This design was run with modified .lib files in place of the original ASAP7 PDK's. Gate delays, capacitances and power were changed (see the excerpt below), so these are not the results of the original ASAP7. The PDK's .lef, .gds and wire RC files are unchanged.

<file path="config.mk">
export PLATFORM = asap7
export DESIGN_NAME = wave_ctrl
export DESIGN_NICKNAME = d
export VERILOG_FILES = /design/src/rtl/wave_ctrl.sv
export SDC_FILE = /design/constraint.sdc
export NUM_CORES = 1
export LEC_CHECK = 0
export BUFFER_PORTS_ARGS = -buffer_cell BUFx2_ASAP7_75t_R
export CORE_ASPECT_RATIO = 0.7
export CORE_UTILIZATION = 30
export CORNER = TC
export DETAILED_ROUTE_END_ITERATION = 8
export PLACE_DENSITY_LB_ADDON = 0.05
export SLEW_MARGIN = 20
export SYNTH_ARGS = -nofsm -noshare
export SYNTH_HDL_FRONTEND = slang
export SYNTH_SLANG_ARGS = --single-unit
export TC_NLDM_LIB_FILES = /design/modified/asap7sc7p5t_AO_RVT_TT_nldm_211120.lib /design/modified/asap7sc7p5t_INVBUF_RVT_TT_nldm_220122.lib /design/modified/asap7sc7p5t_OA_RVT_TT_nldm_211120.lib /design/modified/asap7sc7p5t_SIMPLE_RVT_TT_nldm_211120.lib /design/modified/asap7sc7p5t_SEQ_RVT_TT_nldm_220123.lib
</file>
<file path="constraint.sdc">
# times in ps, capacitances in fF
create_clock -name clk -period 2010 [get_ports clk]
set_input_delay 201 -clock clk [delete_from_list [all_inputs] [get_ports clk]]
set_output_delay 201 -clock clk [all_outputs]
set_load 5 [all_outputs]
</file>
<file path="src/rtl/wave_ctrl.sv">
// rtl/wave_ctrl.sv - run-control sequencer and phase accumulator for the waveform ROM
// Define WAVE_CTRL_SWEEP_EN to compile in the linear frequency sweep applied at each wrap.
module wave_ctrl #(
  parameter int ACC_W = 24,
  parameter int LAT   = 2
) (
  input  logic             clk,
  input  logic             rst,
  input  logic             start,
  input  logic             stop,
  input  logic [ACC_W-1:0] ftw,
  input  logic [1:0]       wave_sel,
`ifdef WAVE_CTRL_SWEEP_EN
  input  logic [ACC_W-1:0] ftw_step,
  input  logic [ACC_W-1:0] ftw_limit,
`endif
  output logic             rom_en,
  output logic [1:0]       rom_select,
  output logic [7:0]       rom_phase,
  output logic             sample_valid,
  output logic             wrap,
  output logic             busy
);

  localparam logic [1:0] S_IDLE  = 2'd0;
  localparam logic [1:0] S_PRIME = 2'd1;
  localparam logic [1:0] S_RUN   = 2'd2;
  localparam logic [1:0] S_DRAIN = 2'd3;

  localparam int               CNT_W    = (LAT > 1) ? $clog2(LAT) : 1;
  localparam logic [CNT_W-1:0] CNT_LAST = CNT_W'(LAT - 1);

  logic [1:0]       state;
  logic [1:0]       state_nxt;
  logic [CNT_W-1:0] prime_cnt;
  logic [ACC_W-1:0] acc;
  logic [ACC_W-1:0] ftw_act;
  logic [1:0]       sel_act;
  logic [LAT-1:0]   valid_sr;
  logic [ACC_W:0]   acc_sum;
  logic             carry;
  logic [ACC_W-1:0] ftw_reload;

  assign acc_sum = {1'b0, acc} + {1'b0, ftw_act};
  assign carry   = acc_sum[ACC_W];

`ifdef WAVE_CTRL_SWEEP_EN
  // Extra sum bit keeps the clamp correct when ftw_act + ftw_step overflows ACC_W.
  logic [ACC_W:0] sweep_sum;
  assign sweep_sum  = {1'b0, ftw_act} + {1'b0, ftw_step};
  assign ftw_reload = (sweep_sum > {1'b0, ftw_limit}) ? ftw_limit : sweep_sum[ACC_W-1:0];
`else
  assign ftw_reload = ftw;
`endif

  always_comb begin
    state_nxt = state;
    case (state)
      S_IDLE:  if (start) state_nxt = S_PRIME;
      S_PRIME: begin
        if (stop)                       state_nxt = S_IDLE;
        else if (prime_cnt == CNT_LAST) state_nxt = S_RUN;
      end
      S_RUN:   if (stop) state_nxt = S_DRAIN;
      S_DRAIN: if (carry || (ftw_act == '0)) state_nxt = S_IDLE;
      default: state_nxt = S_IDLE;
    endcase
  end

  always_ff @(posedge clk or posedge rst) begin
    if (rst) begin
      state     <= S_IDLE;
      prime_cnt <= '0;
      acc       <= '0;
      ftw_act   <= '0;
      sel_act   <= 2'b00;
      wrap      <= 1'b0;
      rom_en    <= 1'b0;
      busy      <= 1'b0;
    end else begin
      state  <= state_nxt;
      rom_en <= (state_nxt != S_IDLE);
      busy   <= (state_nxt != S_IDLE);
      wrap   <= 1'b0;
      case (state)
        S_IDLE: begin
          acc       <= '0;
          prime_cnt <= '0;
          if (start) begin
            ftw_act <= ftw;
            sel_act <= wave_sel;
          end
        end
        S_PRIME: begin
          acc       <= '0;
          prime_cnt <= prime_cnt + CNT_W'(1);
        end
        S_RUN: begin
          acc  <= acc_sum[ACC_W-1:0];
          wrap <= carry;
          // Reload on the carry edge so the new waveform starts exactly at phase wrap.
          if (carry) begin
            ftw_act <= ftw_reload;
            sel_act <= wave_sel;
          end
        end
        S_DRAIN: begin
          wrap <= carry;
          acc  <= (state_nxt == S_IDLE) ? '0 : acc_sum[ACC_W-1:0];
        end
        default: acc <= '0;
      endcase
    end
  end

  // Shift register tracks ROM pipeline latency; cleared together with rom_en.
  always_ff @(posedge clk or posedge rst) begin
    if (rst) begin
      valid_sr <= '0;
    end else if (state_nxt == S_IDLE) begin
      valid_sr <= '0;
    end else begin
      valid_sr[0] <= rom_en;
      for (int i = 1; i < LAT; i++) begin
        valid_sr[i] <= valid_sr[i-1];
      end
    end
  end

  assign sample_valid = valid_sr[LAT-1];
  assign rom_select   = sel_act;
  assign rom_phase    = acc[ACC_W-1 -: 8];

endmodule
</file>
<file path="asap7_excerpts/config.mk">
# Excerpt of asap7/config.mk
# The design's config.mk overrides what is set with ?=.
export DONT_USE_CELLS          = *x1p*_ASAP7* *xp*_ASAP7*
export DONT_USE_CELLS          += SDF* ICG*
export IO_PLACER_H             ?= M4
export IO_PLACER_V             ?= M5
export MIN_ROUTING_LAYER       ?= M2
export MIN_CLK_ROUTING_LAYER   ?= M4
export MAX_ROUTING_LAYER       ?= M7
</file>
<file path="asap7_excerpts/tech.lef">
# Excerpt of asap7/lef/asap7_tech_1x_201209.lef
LAYER M2
  TYPE ROUTING ;
  DIRECTION HORIZONTAL ;
  WIDTH 0.018 ;
  PITCH 0.045 0.036 ;
END M2
LAYER M3
  TYPE ROUTING ;
  DIRECTION VERTICAL ;
  PITCH 0.036 ;
  WIDTH 0.018 ;
END M3
LAYER M4
  TYPE ROUTING ;
  DIRECTION HORIZONTAL ;
  PITCH 0.048 ;
  WIDTH 0.024 ;
END M4
LAYER M5
  TYPE ROUTING ;
  DIRECTION VERTICAL ;
  PITCH 0.048 ;
  WIDTH 0.024 ;
END M5
LAYER M6
  TYPE ROUTING ;
  DIRECTION HORIZONTAL ;
  PITCH 0.064 ;
  WIDTH 0.032 ;
END M6
LAYER M7
  TYPE ROUTING ;
  DIRECTION VERTICAL ;
  PITCH 0.064 ;
  WIDTH 0.032 ;
  TYPE ROUTING ;
  DIRECTION VERTICAL ;
END M7
# Excerpt of asap7/lef/asap7sc7p5t_28_R_1x_220121a.lef
SITE asap7sc7p5t
  CLASS CORE ;
  SIZE 0.054 BY 0.270 ;
END asap7sc7p5t
</file>
<file path="asap7_excerpts/setRC.tcl">
# Excerpt of asap7/setRC.tcl
# Resistance in kohm and capacitance in fF, per um of wire. Final timing uses extracted values instead.
set_layer_rc -layer M2 -resistance 4.62311E-02 -capacitance 1.84542E-01
set_layer_rc -layer M3 -resistance 3.63251E-02 -capacitance 1.53955E-01
set_layer_rc -layer M4 -resistance 2.03083E-02 -capacitance 1.89434E-01
set_layer_rc -layer M5 -resistance 1.93005E-02 -capacitance 1.71593E-01
set_layer_rc -layer M6 -resistance 1.18619E-02 -capacitance 1.76146E-01
set_layer_rc -layer M7 -resistance 1.25311E-02 -capacitance 1.47030E-01
set_wire_rc -signal -resistance 3.23151E-02 -capacitance 1.73323E-01
set_wire_rc -clock -resistance 5.13971E-02 -capacitance 1.44549E-01
</file>
<file path="asap7_excerpts/modified/cells.lib">
/* modified .lib: these are not the original PDK's values */
/* An excerpt, not the whole library; the values are the modified ones that the flow read. It holds,
   for a selection of cell families, the type with the most instances after synthesis of the first
   run. Some cells of the worst setup path after layout of the first run are included. Delay tables
   are given for some arcs of that path, cut to the rows and columns near its slews and loads. Of an
   arc's conditions, only those that set its delay on the path are kept. Further tables are
   examples, with their first few index points only. All files have the units and conditions of the
   first. Other cells, attributes and tables are omitted. */
/* /design/modified/asap7sc7p5t_AO_RVT_TT_nldm_211120.lib (modified) */
library (asap7sc7p5t_AO_RVT_TT_nldm_211120) {
  delay_model : table_lookup;
  capacitive_load_unit (1,ff);
  leakage_power_unit : "1pW";
  time_unit : "1ps";
  voltage_unit : "1V";
  nom_voltage : 0.7;
  lu_table_template (delay_template_7x7_x1) {
    variable_1 : input_net_transition;
    variable_2 : total_output_net_capacitance;
  }
  cell (AO21x1_ASAP7_75t_R) {
    area : 0.08748;
    leakage_power () {
      value : 84.9331;
    }
    pin (Y) {
      direction : output;
      function : "(A1 * A2) + (B)";
      timing () {
        related_pin : "A1";
        timing_sense : positive_unate;
        timing_type : combinational;
        cell_fall (delay_template_7x7_x1) {
          index_1 ("20, 40");
          index_2 ("2.88, 5.76");
          values ( \
            "44.5116, 57.69", \
            "52.2188, 65.4454" \
          );
        }
      }
    }
    pin (A1) {
      direction : input;
      capacitance : 0.683911;
    }
    pin (A2) {
      direction : input;
      capacitance : 0.701125;
    }
    pin (B) {
      direction : input;
      capacitance : 0.702007;
    }
  }
}
/* /design/modified/asap7sc7p5t_INVBUF_RVT_TT_nldm_220122.lib (modified) */
library (asap7sc7p5t_INVBUF_RVT_TT_nldm_211120) {
  lu_table_template (delay_template_7x7_x1) {
    variable_1 : input_net_transition;
    variable_2 : total_output_net_capacitance;
  }
  cell (BUFx2_ASAP7_75t_R) {
    area : 0.0729;
    leakage_power () {
      value : 129.605;
    }
    pin (Y) {
      direction : output;
      function : "A";
    }
    pin (A) {
      direction : input;
      capacitance : 0.742648;
    }
  }
  cell (BUFx3_ASAP7_75t_R) {
    area : 0.08748;
    pin (Y) {
      direction : output;
      function : "A";
      timing () {
        related_pin : "A";
        timing_sense : positive_unate;
        timing_type : combinational;
        cell_rise (delay_template_7x7_x1) {
          index_1 ("80, 160, 320");
          index_2 ("23.04, 46.08");
          values ( \
            "82.9514, 123.167", \
            "95.8493, 136.207", \
            "112.814, 152.935" \
          );
        }
      }
    }
    pin (A) {
      direction : input;
      capacitance : 0.87513;
    }
  }
  cell (INVx1_ASAP7_75t_R) {
    area : 0.04374;
    leakage_power () {
      value : 30.1837;
    }
    pin (Y) {
      direction : output;
      function : "!A";
      timing () {
        related_pin : "A";
        timing_sense : negative_unate;
        timing_type : combinational;
        cell_fall (delay_template_7x7_x1) {
          index_1 ("40, 80");
          index_2 ("2.88, 5.76");
          values ( \
            "39.0873, 55.7279", \
            "52.7826, 74.9566" \
          );
        }
      }
    }
    pin (A) {
      direction : input;
      capacitance : 0.787309;
    }
  }
}
/* /design/modified/asap7sc7p5t_OA_RVT_TT_nldm_211120.lib (modified) */
library (asap7sc7p5t_OA_RVT_TT_nldm_211120) {
  lu_table_template (delay_template_7x7_x1) {
    variable_1 : input_net_transition;
    variable_2 : total_output_net_capacitance;
  }
  power_lut_template (power_template_7x7_x1) {
    variable_1 : input_transition_time;
    variable_2 : total_output_net_capacitance;
  }
  cell (OA21x2_ASAP7_75t_R) {
    area : 0.10206;
    leakage_power () {
      value : 97.8021;
    }
    pin (Y) {
      direction : output;
      function : "(A1 * B) + (A2 * B)";
      timing () {
        related_pin : "A2";
        timing_sense : positive_unate;
        timing_type : combinational;
        cell_rise (delay_template_7x7_x1) {
          index_1 ("40, 80, 160");
          index_2 ("1.44, 2.88");
          values ( \
            "40.509, 45.5074", \
            "49.9041, 54.9406", \
            "62.5077, 67.8244" \
          );
        }
      }
      internal_power () {
        related_pin : "B";
        when : "(!A1 * A2)";
        rise_power (power_template_7x7_x1) {
          index_1 ("5, 10, 20");
          index_2 ("1.44, 2.88, 5.76");
          values ( \
            "0.144171, 0.151138, 0.158206", \
            "0.141097, 0.147854, 0.155103", \
            "0.137624, 0.140752, 0.148625" \
          );
        }
      }
    }
    pin (A1) {
      direction : input;
      capacitance : 0.848667;
    }
    pin (A2) {
      direction : input;
      capacitance : 0.894883;
    }
    pin (B) {
      direction : input;
      capacitance : 0.876161;
    }
  }
}
/* /design/modified/asap7sc7p5t_SIMPLE_RVT_TT_nldm_211120.lib (modified) */
library (asap7sc7p5t_SIMPLE_RVT_TT_nldm_211120) {
  lu_table_template (delay_template_7x7_x1) {
    variable_1 : input_net_transition;
    variable_2 : total_output_net_capacitance;
  }
  power_lut_template (power_template_7x7_x1) {
    variable_1 : input_transition_time;
    variable_2 : total_output_net_capacitance;
  }
  cell (AND2x2_ASAP7_75t_R) {
    area : 0.08748;
    leakage_power () {
      value : 121.327;
    }
    pin (Y) {
      direction : output;
      function : "(A * B)";
      timing () {
        related_pin : "A";
        timing_sense : positive_unate;
        timing_type : combinational;
        cell_rise (delay_template_7x7_x1) {
          index_1 ("5, 10, 20");
          index_2 ("1.44, 2.88, 5.76");
          values ( \
            "35.5151, 42.064, 53.4422", \
            "37.7289, 44.2581, 55.6801", \
            "41.9482, 48.4662, 59.8591" \
          );
        }
      }
    }
    pin (A) {
      direction : input;
      capacitance : 0.502659;
    }
    pin (B) {
      direction : input;
      capacitance : 0.547375;
    }
  }
  cell (MAJx2_ASAP7_75t_R) {
    area : 0.13122;
    leakage_power () {
      value : 190.742;
    }
    pin (Y) {
      direction : output;
      function : "(A * B) + (A * C) + (B * C)";
      timing () {
        related_pin : "C";
        timing_sense : positive_unate;
        timing_type : combinational;
        when : "(A * !B)";
        cell_rise (delay_template_7x7_x1) {
          index_1 ("20, 40, 80, 160");
          index_2 ("1.44, 2.88, 5.76");
          values ( \
            "44.9058, 51.108, 61.8316", \
            "52.0173, 58.3137, 69.1089", \
            "62.6018, 69.0734, 80.0199", \
            "77.2448, 84.0768, 95.3894" \
          );
        }
      }
    }
    pin (A) {
      direction : input;
      capacitance : 0.836665;
    }
    pin (B) {
      direction : input;
      capacitance : 1.57879;
    }
    pin (C) {
      direction : input;
      capacitance : 1.34261;
    }
  }
  cell (NAND2x1_ASAP7_75t_R) {
    area : 0.08748;
    leakage_power () {
      value : 65.6896;
    }
    pin (Y) {
      direction : output;
      function : "(!A) + (!B)";
      timing () {
        related_pin : "A";
        timing_sense : negative_unate;
        timing_type : combinational;
        cell_rise (delay_template_7x7_x1) {
          index_1 ("40, 80, 160");
          index_2 ("2.88, 5.76, 11.52, 23.04");
          values ( \
            "33.7525, 45.9077, 69.6114, 117.542", \
            "46.1497, 61.2642, 85.7082, 133.035", \
            "63.5973, 84.5127, 116.364, 165.073" \
          );
        }
      }
    }
    pin (A) {
      direction : input;
      capacitance : 1.50508;
    }
    pin (B) {
      direction : input;
      capacitance : 1.5053;
    }
  }
  cell (NOR2x1_ASAP7_75t_R) {
    area : 0.08748;
    leakage_power () {
      value : 80.4215;
    }
    pin (Y) {
      direction : output;
      function : "(!A * !B)";
    }
    pin (A) {
      direction : input;
      capacitance : 1.33181;
    }
    pin (B) {
      direction : input;
      capacitance : 1.35285;
    }
  }
  cell (NOR3x1_ASAP7_75t_R) {
    area : 0.16038;
    pin (Y) {
      direction : output;
      function : "(!A * !B * !C)";
      timing () {
        related_pin : "B";
        timing_sense : negative_unate;
        timing_type : combinational;
        cell_fall (delay_template_7x7_x1) {
          index_1 ("40, 80");
          index_2 ("2.88, 5.76");
          values ( \
            "31.9882, 42.4353", \
            "42.7285, 56.3343" \
          );
        }
      }
    }
    pin (A) {
      direction : input;
      capacitance : 1.75007;
    }
    pin (B) {
      direction : input;
      capacitance : 1.70002;
    }
    pin (C) {
      direction : input;
      capacitance : 1.64282;
    }
  }
  cell (OR2x2_ASAP7_75t_R) {
    area : 0.08748;
    leakage_power () {
      value : 72.0893;
    }
    pin (Y) {
      direction : output;
      function : "(A) + (B)";
      timing () {
        related_pin : "A";
        timing_sense : positive_unate;
        timing_type : combinational;
        cell_rise (delay_template_7x7_x1) {
          index_1 ("5, 10, 20");
          index_2 ("1.44, 2.88, 5.76");
          values ( \
            "31.9601, 37.7878, 48.2128", \
            "35.0075, 40.8627, 51.2925", \
            "40.8242, 46.6038, 57.0294" \
          );
        }
      }
    }
    pin (A) {
      direction : input;
      capacitance : 0.516851;
    }
    pin (B) {
      direction : input;
      capacitance : 0.531179;
    }
  }
  cell (TIEHIx1_ASAP7_75t_R) {
    area : 0.04374;
    leakage_power () {
      value : 0.859296;
    }
    pin (H) {
      direction : output;
      function : "1";
    }
  }
  cell (XOR2x2_ASAP7_75t_R) {
    area : 0.16038;
    leakage_power () {
      value : 186.65;
    }
    pin (Y) {
      direction : output;
      function : "(A * !B) + (!A * B)";
      timing () {
        related_pin : "A";
        timing_sense : positive_unate;
        timing_type : combinational;
        when : "!B";
        cell_rise (delay_template_7x7_x1) {
          index_1 ("5, 10, 20");
          index_2 ("1.44, 2.88");
          values ( \
            "24.4132, 28.5535", \
            "25.6916, 29.8292", \
            "28.0622, 32.1804" \
          );
        }
      }
      internal_power () {
        related_pin : "B";
        when : "!A";
        rise_power (power_template_7x7_x1) {
          index_1 ("5, 10, 20");
          index_2 ("1.44, 2.88, 5.76");
          values ( \
            "0.26936, 0.277784, 0.288553", \
            "0.265548, 0.274437, 0.285355", \
            "0.261756, 0.269672, 0.276012" \
          );
        }
      }
    }
    pin (A) {
      direction : input;
      capacitance : 0.930045;
    }
    pin (B) {
      direction : input;
      capacitance : 0.981751;
    }
  }
}
/* /design/modified/asap7sc7p5t_SEQ_RVT_TT_nldm_220123.lib (modified) */
library (asap7sc7p5t_SEQ_RVT_TT_nldm_220123) {
  lu_table_template (delay_template_7x7) {
    variable_1 : input_net_transition;
    variable_2 : total_output_net_capacitance;
  }
  power_lut_template (passive_power_template_7x1) {
    variable_1 : input_transition_time;
  }
  cell (DFFASRHQNx1_ASAP7_75t_R) {
    area : 0.37908;
    leakage_power () {
      value : 230.844;
    }
    pin (QN) {
      direction : output;
      function : "IQN";
      timing () {
        related_pin : "CLK";
        timing_sense : non_unate;
        timing_type : rising_edge;
        cell_rise (delay_template_7x7) {
          index_1 ("20, 40, 80");
          index_2 ("2.88, 5.76, 11.52");
          values ( \
            "72.8977, 87.5649, 112.836", \
            "78.6947, 93.3661, 118.612", \
            "86.9133, 101.585, 126.849" \
          );
        }
      }
    }
    pin (CLK) {
      direction : input;
      capacitance : 0.68972;
      internal_power () {
        when : "(!D * !RESETN * !SETN * !QN)";
        rise_power (passive_power_template_7x1) {
          index_1 ("5, 10, 20");
          values ( \
            "0.296386, 0.29316, 0.287743" \
          );
        }
      }
    }
    pin (D) {
      direction : input;
      capacitance : 0.836902;
    }
    pin (RESETN) {
      direction : input;
      capacitance : 1.10229;
    }
    pin (SETN) {
      direction : input;
      capacitance : 1.60838;
    }
    ff (IQN,IQNN) {
      clear : "!SETN";
      clocked_on : "CLK";
      next_state : "!D";
      preset : "!RESETN";
    }
  }
}
</file>
The following results are with the modified .lib, not the original.
The excerpt's cells in the synthesized netlist of the first run:

Instances and area
* DFFASRHQNx1: number 57, total area 21.608 sq um
* INVx1: number 50, total area 2.187 sq um
* OA21x2: number 39, total area 3.980 sq um
* AND2x2: number 36, total area 3.149 sq um
* AO21x1: number 33, total area 2.887 sq um
* XOR2x2: number 25, total area 4.010 sq um
* NAND2x1: number 19, total area 1.662 sq um
* MAJx2: number 18, total area 2.362 sq um
* OR2x2: number 18, total area 1.575 sq um
* BUFx2: number 16, total area 1.166 sq um
* NOR2x1: number 5, total area 0.437 sq um
* BUFx3: number 2, total area 0.175 sq um
* NOR3x1: number 1, total area 0.160 sq um
* TIEHIx1: number 1, total area 0.044 sq um
* types not in the excerpt (24): number 81, total area 11.008 sq um
* total: number 401, total area 56.410 sq um

Slew, load and delay along the final worst setup path of the first run:

With extracted wires. A load is pins plus wire; the timer also models wire resistance, so a delay can differ from the table's value at that load.

* kind: register to register
* clock arrival at the launching flip-flop: 92.9 ps

Arc by arc
* DFFASRHQNx1: pins CLK->QN, edge in and out rise->rise, input wire delay 0.0 ps, input slew 33.0 ps, fanout 4, load capacitance 3.14 fF, cell delay 77.8 ps
* INVx1: pins A->Y, edge in and out rise->fall, input wire delay 0.3 ps, input slew 43.8 ps, fanout 2, load capacitance 3.63 fF, cell delay 44.8 ps
* FAx1: pins B->CON, edge in and out fall->rise, input wire delay 0.2 ps, input slew 54.5 ps, fanout 2, load capacitance 2.53 fF, cell delay 84.7 ps
* MAJx2: pins C->Y, edge in and out rise->rise, input wire delay 0.2 ps, input slew 113.0 ps, fanout 1, load capacitance 1.37 fF, cell delay 68.3 ps
* MAJx2: pins C->Y, edge in and out rise->rise, input wire delay 0.1 ps, input slew 23.2 ps, fanout 3, load capacitance 4.09 fF, cell delay 56.5 ps
* NOR3x1: pins B->Y, edge in and out rise->fall, input wire delay 0.8 ps, input slew 43.0 ps, fanout 3, load capacitance 3.32 fF, cell delay 34.3 ps
* OA211x2: pins A1->Y, edge in and out fall->fall, input wire delay 0.3 ps, input slew 39.2 ps, fanout 2, load capacitance 2.29 fF, cell delay 56.2 ps
* AO21x1: pins A1->Y, edge in and out fall->fall, input wire delay 0.2 ps, input slew 24.6 ps, fanout 5, load capacitance 5.03 fF, cell delay 55.8 ps
* AO211x2: pins A1->Y, edge in and out fall->fall, input wire delay 0.7 ps, input slew 54.5 ps, fanout 27, load capacitance 25.31 fF, cell delay 98.1 ps
* NAND2x1: pins A->Y, edge in and out fall->rise, input wire delay 2.6 ps, input slew 133.9 ps, fanout 7, load capacitance 7.11 fF, cell delay 83.7 ps
* BUFx3: pins A->Y, edge in and out rise->rise, input wire delay 0.3 ps, input slew 100.5 ps, fanout 20, load capacitance 23.34 fF, cell delay 83.5 ps
* OA21x2: pins A2->Y, edge in and out rise->rise, input wire delay 6.9 ps, input slew 105.4 ps, fanout 1, load capacitance 0.91 fF, cell delay 52.0 ps

* arrival: 901.2 ps
* required time: 2083.2 ps
* slack: 1181.9 ps

The following results are with the modified .lib, not the original.
==> results of run 1 <==
[routing by layer]
| metal | GRT usage [%] | up-vias |
|---|---|---|
| M3 | 10.55 | 132 |
| M6 | 0 | 0 |
| M7 | 0 | - |
| M2 | 15.74 | 2115 |
| M1 | - | 1463 |
| M5 | 1.666 | 0 |
| M4 | 2.165 | 35 |
[sequential cells by signal, indices dropped and copies added (netlist names)]
register,cells
state,2
acc,24
valid_sr,2
ftw_act,24
wrap,1
busy,1
prime_cnt,1
rom_select,2
[cell families (layout without fill, tap and decap cells)]
family	Yosys count	in the layout	synth area share (%)
compound gates	108	108	21.30
xor+xnor	45	45	12.79
fa+ha+maj	19	19	4.549
buf+inv	68	111	6.255
flops	57	57	38.30
other cells	1	57	0.07754
simple gates	103	103	16.72
[layout by cell type (no fill, tap or decap), drive strengths merged, types with 9 or more instances in the layout]
master	n
BUF	58
DFFASRHQN	57
TIEHI	57
INV	53
OA21	39
AND2	36
AO21	33
XOR2	25
XNOR2	20
NAND2	19
MAJ	18
OR2	18
AND3	9
[final cells by class]
type / count / area share [%]
Multi-Input combinational cell: 275 / 48.20
Timing Repair Buffer: 45 / 5.108
Inverter: 50 / 3.420
Tap cell: 84 / 3.780
Clock buffer: 13 / 1.935
Sequential cell: 57 / 33.35
Tie cell: 57 / 3.848
Clock inverter: 3 / 0.3600
[stage by stage]
stage | hold slack, ps | cell area [µm²] | setup slack (ps) | instances
finish | 72.64 | 64.79 | 1182 | 584
global route | 75.83 | 64.79 | 1142 | 584
CTS | 72.46 | 64.79 | 1177 | 584
detailed placement | 73.73 | 63.31 | 1179 | 568
global placement | 73.59 | 63.31 | 1193 | 568
floorplan | 70.32 | 58.86 | 1334 | 457
[how the worst max path moves through the flow]
stage,end,depth (start not counted)
finish,ftw_act[2],11
global placement,ftw_act[2],11
CTS,ftw_act[8],11
global route,ftw_act[5],11
floorplan,ftw_act[10],11
detailed placement,ftw_act[9],11
==> results.cfg, run 1 <==
[logic_synthesis]
synth_ff_type = DFFASRHQNx1
synthCells = 401
synthTopCellsByArea = DFFASRHQNx1 (38%), XOR2x2 (7.1%), OA21x2 (7.1%), XNOR2x2 (5.7%), AND2x2 (5.6%)
ys_types = 38
synth_most_common_cell = DFFASRHQNx1
syn-cell-area_um2 = 56.41
synth_commonest_cells = DFFASRHQNx1 (57), INVx1 (50), OA21x2 (39)
syn_avg_cell_area_um2 = 0.1407
synth_top_area_cell = DFFASRHQNx1
yosys.area.top_type_share_pct = 38.30
ys_seq_area_share_pct = 38.30
synth_warnings = 1
async_flop_share_pct = 100.0
ys_ff_latch = 57

[detailed_routing]
routed_wl_um = 1187
dr_wl_m3_um = 502
drt_iter0_drc = 88
ant_nets = 0
firstDrtPassIters = 3
m4_length_um = 73
vias_per_cell = 6.413
m2_length_um = 579
wl_per_cell_um = 2.033
top_layer_used = M5
vias = 3745
drc = 0

[timing]
hold_viol = 0
rsz0062_at_grt = false
tns_ps = 0
worst_pin_slew_ps = 218.3
slew_headroom_pct = 31.77
fin_skew_ps = 6.843
final-setup-viol-count = 0
fmaxAchievable_ghz = 1.208
min_period_ps = 828.1
slew_viol_final = 0
post-route-period-util_pct = 41.20

[setup_path]
crit_path_top_delay_cell = AO211x2
end_kind = flip-flop
cp_common_cell = MAJx2
path_max_fanout = 27
crit_start = ftw_act[1]
reg2reg_depth = 11
rr_endpoint = ftw_act[2]
r2r_setup_slack_ps = 1182
setup.worst_path.start_class = flip-flop
path_buf_inv = 2
crit_type = reg -> reg
worst_ep_required_time_ps = 2083
critical-path-top-delay-family = compound AO/OA/AOI/OAI gates
rr_startpoint = ftw_act[1]
critPathMaxStageDelay_ps = 98
worst_ep_arrival_time_ps = 901
path_cells = INVx1 > FAx1 > MAJx2 > MAJx2 > NOR3x1 > OA211x2 > AO21x1 > AO211x2 > NAND2x1 > BUFx3 > OA21x2

[worst_hold_path]
min_from = prime_cnt
min_path_cells = 1
worstHoldPathType = reg -> reg
holdPathEnd = prime_cnt

[status]
status = finished, final reports clean

[cts]
insertion_delay_ps = 94
clk_pin_slew_ps = 33
postCtsSetupBuffers = 0
cts_num_sinks = 57
postCtsHoldBufs = 0
clockRootBuffer = BUFx4
clockBufferDepth = 2
cts.repair.resized = 0
cts_tree = done
numCtsBuffers = 9
htree_levels = 3

[finish]
layout-drive-gt1-share_pct = 46.40
multi_input_area_um2 = 31.23
seqCellArea_um2 = 21.61
diodes = 0
final_nets = 526
num-fill-cells = 929
synthToLayoutAreaGrowth_pct = 14.86
final_util_pct = 34.92

[flow_run]
drv_cap = 0

[floorplanning]
fp.coreArea_um2 = 185.5
initial_core_util_pct = 30.40
num_rows = 42
io-pin-count = 44
die-height_um = 13.47
die_w_um = 18.39
dieArea_um2 = 247.7

[placed_design]
port_buffers = 43
hpwl_um = 866.3
place.gp.congestion = 0.5457

[grt]
grt_pass1_wl_um = 1891
grt_pass1_vias = 3614
gr-total-overflow = 0
grt_max_degree = 36
track_usage_pct = 6.122
Power of run 1 is not shown: default switching activity piles up to over one toggle a cycle in this logic, so the estimate is an artifact.
==> inputs of run 2 (changes only) <==
Clock period 2010 ps to 815 ps, I/O delays scaled along.
The following results are with the modified .lib, not the original.
==> run 2 against run 1 <==
  * Final area increased by 1.6%
  * Critical path type unchanged
  * Core utilization increased by 0.55 points
  * Via count increased by 0.85%
  * Routed wire length decreased by 0.25%
  * Worst hold slack got worse by 56 ps
  * Die area unchanged
  * Global-route usage about the same
  * Setup slack got worse by 1100 ps
  * Final cell count increased by 0.34%
  * Sequential share of layout area decreased by 0.52 points
==> results.cfg, run 2 (synthesized netlist as in run 1, its figures left out) <==
[cts]
cts_num_sinks = 57
htree_levels = 3
clockBufferDepth = 2
postCtsSetupBuffers = 0
postCtsHoldBufs = 0
numCtsBuffers = 9
clockRootBuffer = BUFx4
cts.repair.resized = 0
cts_tree = done
clk_pin_slew_ps = 38
insertion_delay_ps = 95

[worst_hold_path]
min_path_cells = 2
holdPathEnd = ftw_act[20]
worstHoldPathType = in -> reg
min_from = ftw[20]

[timing]
tns_ps = 0
post-route-period-util_pct = 90.85
worst_pin_slew_ps = 204.6
final-setup-viol-count = 0
rsz0062_at_grt = false
fmaxAchievable_ghz = 1.351
min_period_ps = 740.5
slew_viol_final = 0
slew_headroom_pct = 36.06
hold_viol = 0
whs_ps = 16.18
fin_skew_ps = 7.445

[setup_path]
r2r_setup_slack_ps = 75
setup.worst_path.start_class = flip-flop
crit_type = reg -> reg
path_cells = INVx1 > FAx1 > MAJx2 > MAJx2 > NOR3x1 > OA211x2 > AO21x1 > AO211x2 > NAND2x1 > BUFx6f > OA21x2
cp_common_cell = MAJx2
rr_endpoint = ftw_act[8]
critPathMaxStageDelay_ps = 84
worst_ep_arrival_time_ps = 814
crit_path_top_delay_cell = FAx1
rr_startpoint = ftw_act[1]
critical-path-top-delay-family = adder cells
worst_ep_required_time_ps = 889
reg2reg_depth = 11
path_max_fanout = 15
path_buf_inv = 2
end_kind = flip-flop

[grt]
grt_pass1_wl_um = 1900
grt_max_degree = 36
gr-total-overflow = 0
grt_pass1_vias = 3648
track_usage_pct = 6.125

[finish]
layout-drive-gt1-share_pct = 46.61
seqCellArea_um2 = 21.61
diodes = 0
final_util_pct = 35.47
final_cell_mix = DFFASRHQNx1 (57), TIEHIx1 (57), INVx1 (49), BUFx2 (44), OA21x2 (39)
num-fill-cells = 936
multi_input_area_um2 = 31.23
final_nets = 528
largestRegisters = acc: 24 flops, ftw_act: 24 flops
synthToLayoutAreaGrowth_pct = 16.67

[detailed_routing]
ant_nets = 0
firstDrtPassIters = 4
drt_iter0_drc = 70
vias = 3777
wl_per_cell_um = 2.020
routed_wl_um = 1184
vias_per_cell = 6.445
drc = 0

[floorplanning]
fp.coreArea_um2 = 185.5
die-height_um = 13.47
num_rows = 42
dieArea_um2 = 247.7
initial_core_util_pct = 30.40
die_w_um = 18.39
io-pin-count = 44

[placed_design]
port_buffers = 43
hpwl_um = 860
place.gp.congestion = 0.5315

[status]
status = finished, final reports clean

[flow_run]
drv_cap = 0
run 2: per-stage QoR:
step | cell area (µm²) | setup WS [ps] | std cells
after floorplan | 58.86 | 138.7 | 457
after global placement | 63.60 | 91.87 | 570
after detailed placement | 63.60 | 80.42 | 570
after CTS | 65.81 | 71.47 | 586
after global routing | 65.81 | 48.18 | 586
final | 65.81 | 74.55 | 586
run 2: worst max-delay path by stage:
stage,from,endpoint,slack (ps),depth (start not counted)
after floorplan,ftw_act[1],ftw_act[10],139,11
after global placement,ftw_act[1],ftw_act[12],92,11
after detailed placement,ftw_act[1],ftw_act[8],80,11
after CTS,ftw_act[1],ftw_act[8],71,11
after global routing,ftw_act[1],ftw_act[8],48,11
final,ftw_act[1],ftw_act[8],75,11
run 2: worst reg2reg max path, delay by kind of cell, from the launching register on:
kind / cells / stage delay, ps
AOI/OAI and AO/OA: 4 / 215
adders and majority gates: 3 / 210
buffers and inverters: 2 / 110
and+or+nand+nor: 2 / 107
DFF: 1 / 79
run 2: layout make-up:
class | instances | share of cell area [%]
repair buffers | 47 | 5.472
inverters | 50 | 3.367
clock buffers | 13 | 3.013
well taps | 84 | 3.722
multi-input cells | 275 | 47.45
tie cells | 57 | 3.788
flip-flops and latches | 57 | 32.83
clock inverters | 3 | 0.3545
run 2: routing by layer:
layer	share of wire [%]	routed length [µm]	GRT usage, %	vias to the layer above
M2	50	593	15.36	2151
M1	-	-	-	1467
M5	2.6	31	1.732	0
M4	4.9	58	2.165	41
M3	42	502	10.83	118
M6	0	0	0	0
M7	0	0	0	-
Power of run 2 is left out for the same reason.
==> inputs of run 3 (changes only) <==
Settings changed: REMOVE_ABC_BUFFERS set to 1.
The following results are with the modified .lib, not the original.
==> run 3 against run 2 <==
  * Core utilization is 0.41 points lower
  * Worst hold slack better by 2.4 ps
  * Final cell count is 0.17% lower
  * Register-to-register slack better by 12 ps
  * First-iteration DRC count is 53% lower
  * Non-clock buffer count stayed put
  * Critical endpoint is now ftw_act[23]
  * Sequential share of layout area is 0.38 points higher
==> results.cfg, run 3 (synthesized netlist as in run 1, its figures left out) <==
[grt]
grt_pass1_vias = 3593
gr-total-overflow = 0
track_usage_pct = 6.174
grt_max_degree = 36
grt_pass1_wl_um = 1891

[finish]
synthToLayoutAreaGrowth_pct = 15.33
layout-drive-gt1-share_pct = 46.51
fin_area_um2 = 65.06
final_cell_mix = DFFASRHQNx1 (57), TIEHIx1 (57), INVx1 (49), BUFx2 (44), OA21x2 (39)
num-fill-cells = 963
largestRegisters = acc: 24 flops, ftw_act: 24 flops
final_nets = 528
diodes = 0

[timing]
fmaxAchievable_ghz = 1.372
rsz0062_at_grt = false
slew_headroom_pct = 38.96
worst_pin_slew_ps = 195.3
final-setup-viol-count = 0
min_period_ps = 728.8
tns_ps = 0
post-route-period-util_pct = 89.43
whs_ps = 18.60
hold_viol = 0
fin_skew_ps = 6.607
slew_viol_final = 0

[status]
status = finished, final reports clean

[cts]
clockBufferDepth = 2
cts_num_sinks = 57
postCtsHoldBufs = 0
insertion_delay_ps = 94
postCtsSetupBuffers = 0
clk_pin_slew_ps = 34
htree_levels = 3
numCtsBuffers = 9
cts_tree = done
cts.repair.resized = 0
clockRootBuffer = BUFx4

[setup_path]
crit_type = reg -> reg
worst_ep_required_time_ps = 889
end_kind = flip-flop
path_max_fanout = 16
setup.worst_path.start_class = flip-flop
reg2reg_depth = 11
worst_ep_arrival_time_ps = 803
rr_endpoint = ftw_act[23]
r2r_setup_slack_ps = 86
rr_startpoint = ftw_act[1]

[floorplanning]
dieArea_um2 = 247.7
die-height_um = 13.47
initial_core_util_pct = 30.40
fp.coreArea_um2 = 185.5
num_rows = 42
die_w_um = 18.39
io-pin-count = 44

[placed_design]
placed_area_um2 = 63.60
hpwl_um = 909.6
port_buffers = 43
place.gp.congestion = 0.5397

[detailed_routing]
ant_nets = 0
routed_wl_um = 1216
drc = 0
vias_per_cell = 6.528
drt_iter0_drc = 33
firstDrtPassIters = 4
wl_per_cell_um = 2.079
vias = 3819

[worst_hold_path]
worstHoldPathType = in -> reg
min_path_cells = 2
holdPathEnd = ftw_act[3]
min_from = ftw[3]

[flow_run]
drv_cap = 0
[run 3: worst max-delay path, cell delays in order, from the launching register on]
cell and delay [ps]:
DFFASRHQNx1 78, INVx1 44, FAx1 83, MAJx2 68, MAJx2 56, NOR3x1 34
OA211x2 56, AO21x1 56, AO211x2 47, NAND2x1 72, BUFx6f 66, OA21x2 41
[run 3: how the worst max path moves through the flow]
stage | depth (start not counted) | endpoint | start | slack (ps)
floorplan | 10 | ftw_act[0] | ftw_act[1] | 47
global placement | 11 | acc[0] | ftw_act[1] | 96
detailed placement | 11 | ftw_act[1] | ftw_act[1] | 86
CTS | 11 | ftw_act[23] | ftw_act[1] | 81
global route | 11 | ftw_act[21] | ftw_act[1] | 55
finish | 11 | ftw_act[23] | ftw_act[1] | 86
[run 3: through the flow]
step | std cells | utilization, % | setup WS (ps)
after floorplan | 439 | - | 46.77
after global placement | 570 | 34.28 | 96.15
after detailed placement | 570 | 34.28 | 86.15
after CTS | 585 | 35.06 | 80.57
after global routing | 585 | 35.06 | 54.98
final | 585 | 35.06 | 86.17
[run 3: cell type report]
class / instances / area [µm²] / area share [%]
clock inverter: 3 / 0.2333 / 0.3586
inverter: 50 / 2.216 / 3.407
clock buffer: 12 / 1.225 / 1.883
timing repair buffer: 47 / 3.601 / 5.536
tap: 84 / 2.449 / 3.765
multi-input combinational: 275 / 31.23 / 48.01
tie: 57 / 2.493 / 3.832
sequential: 57 / 21.61 / 33.21
[run 3: layer usage]
layer	routed length, µm	share of wire [%]	vias to the layer above	track usage (%)
M1	-	-	1466	-
M5	28	2.3	0	1.566
M6	0	0	0	0
M7	0	0	-	0
M4	68	5.6	33	2.243
M2	598	49	2178	15.90
M3	520	43	142	10.63
Power of run 3 is left out for the same reason.
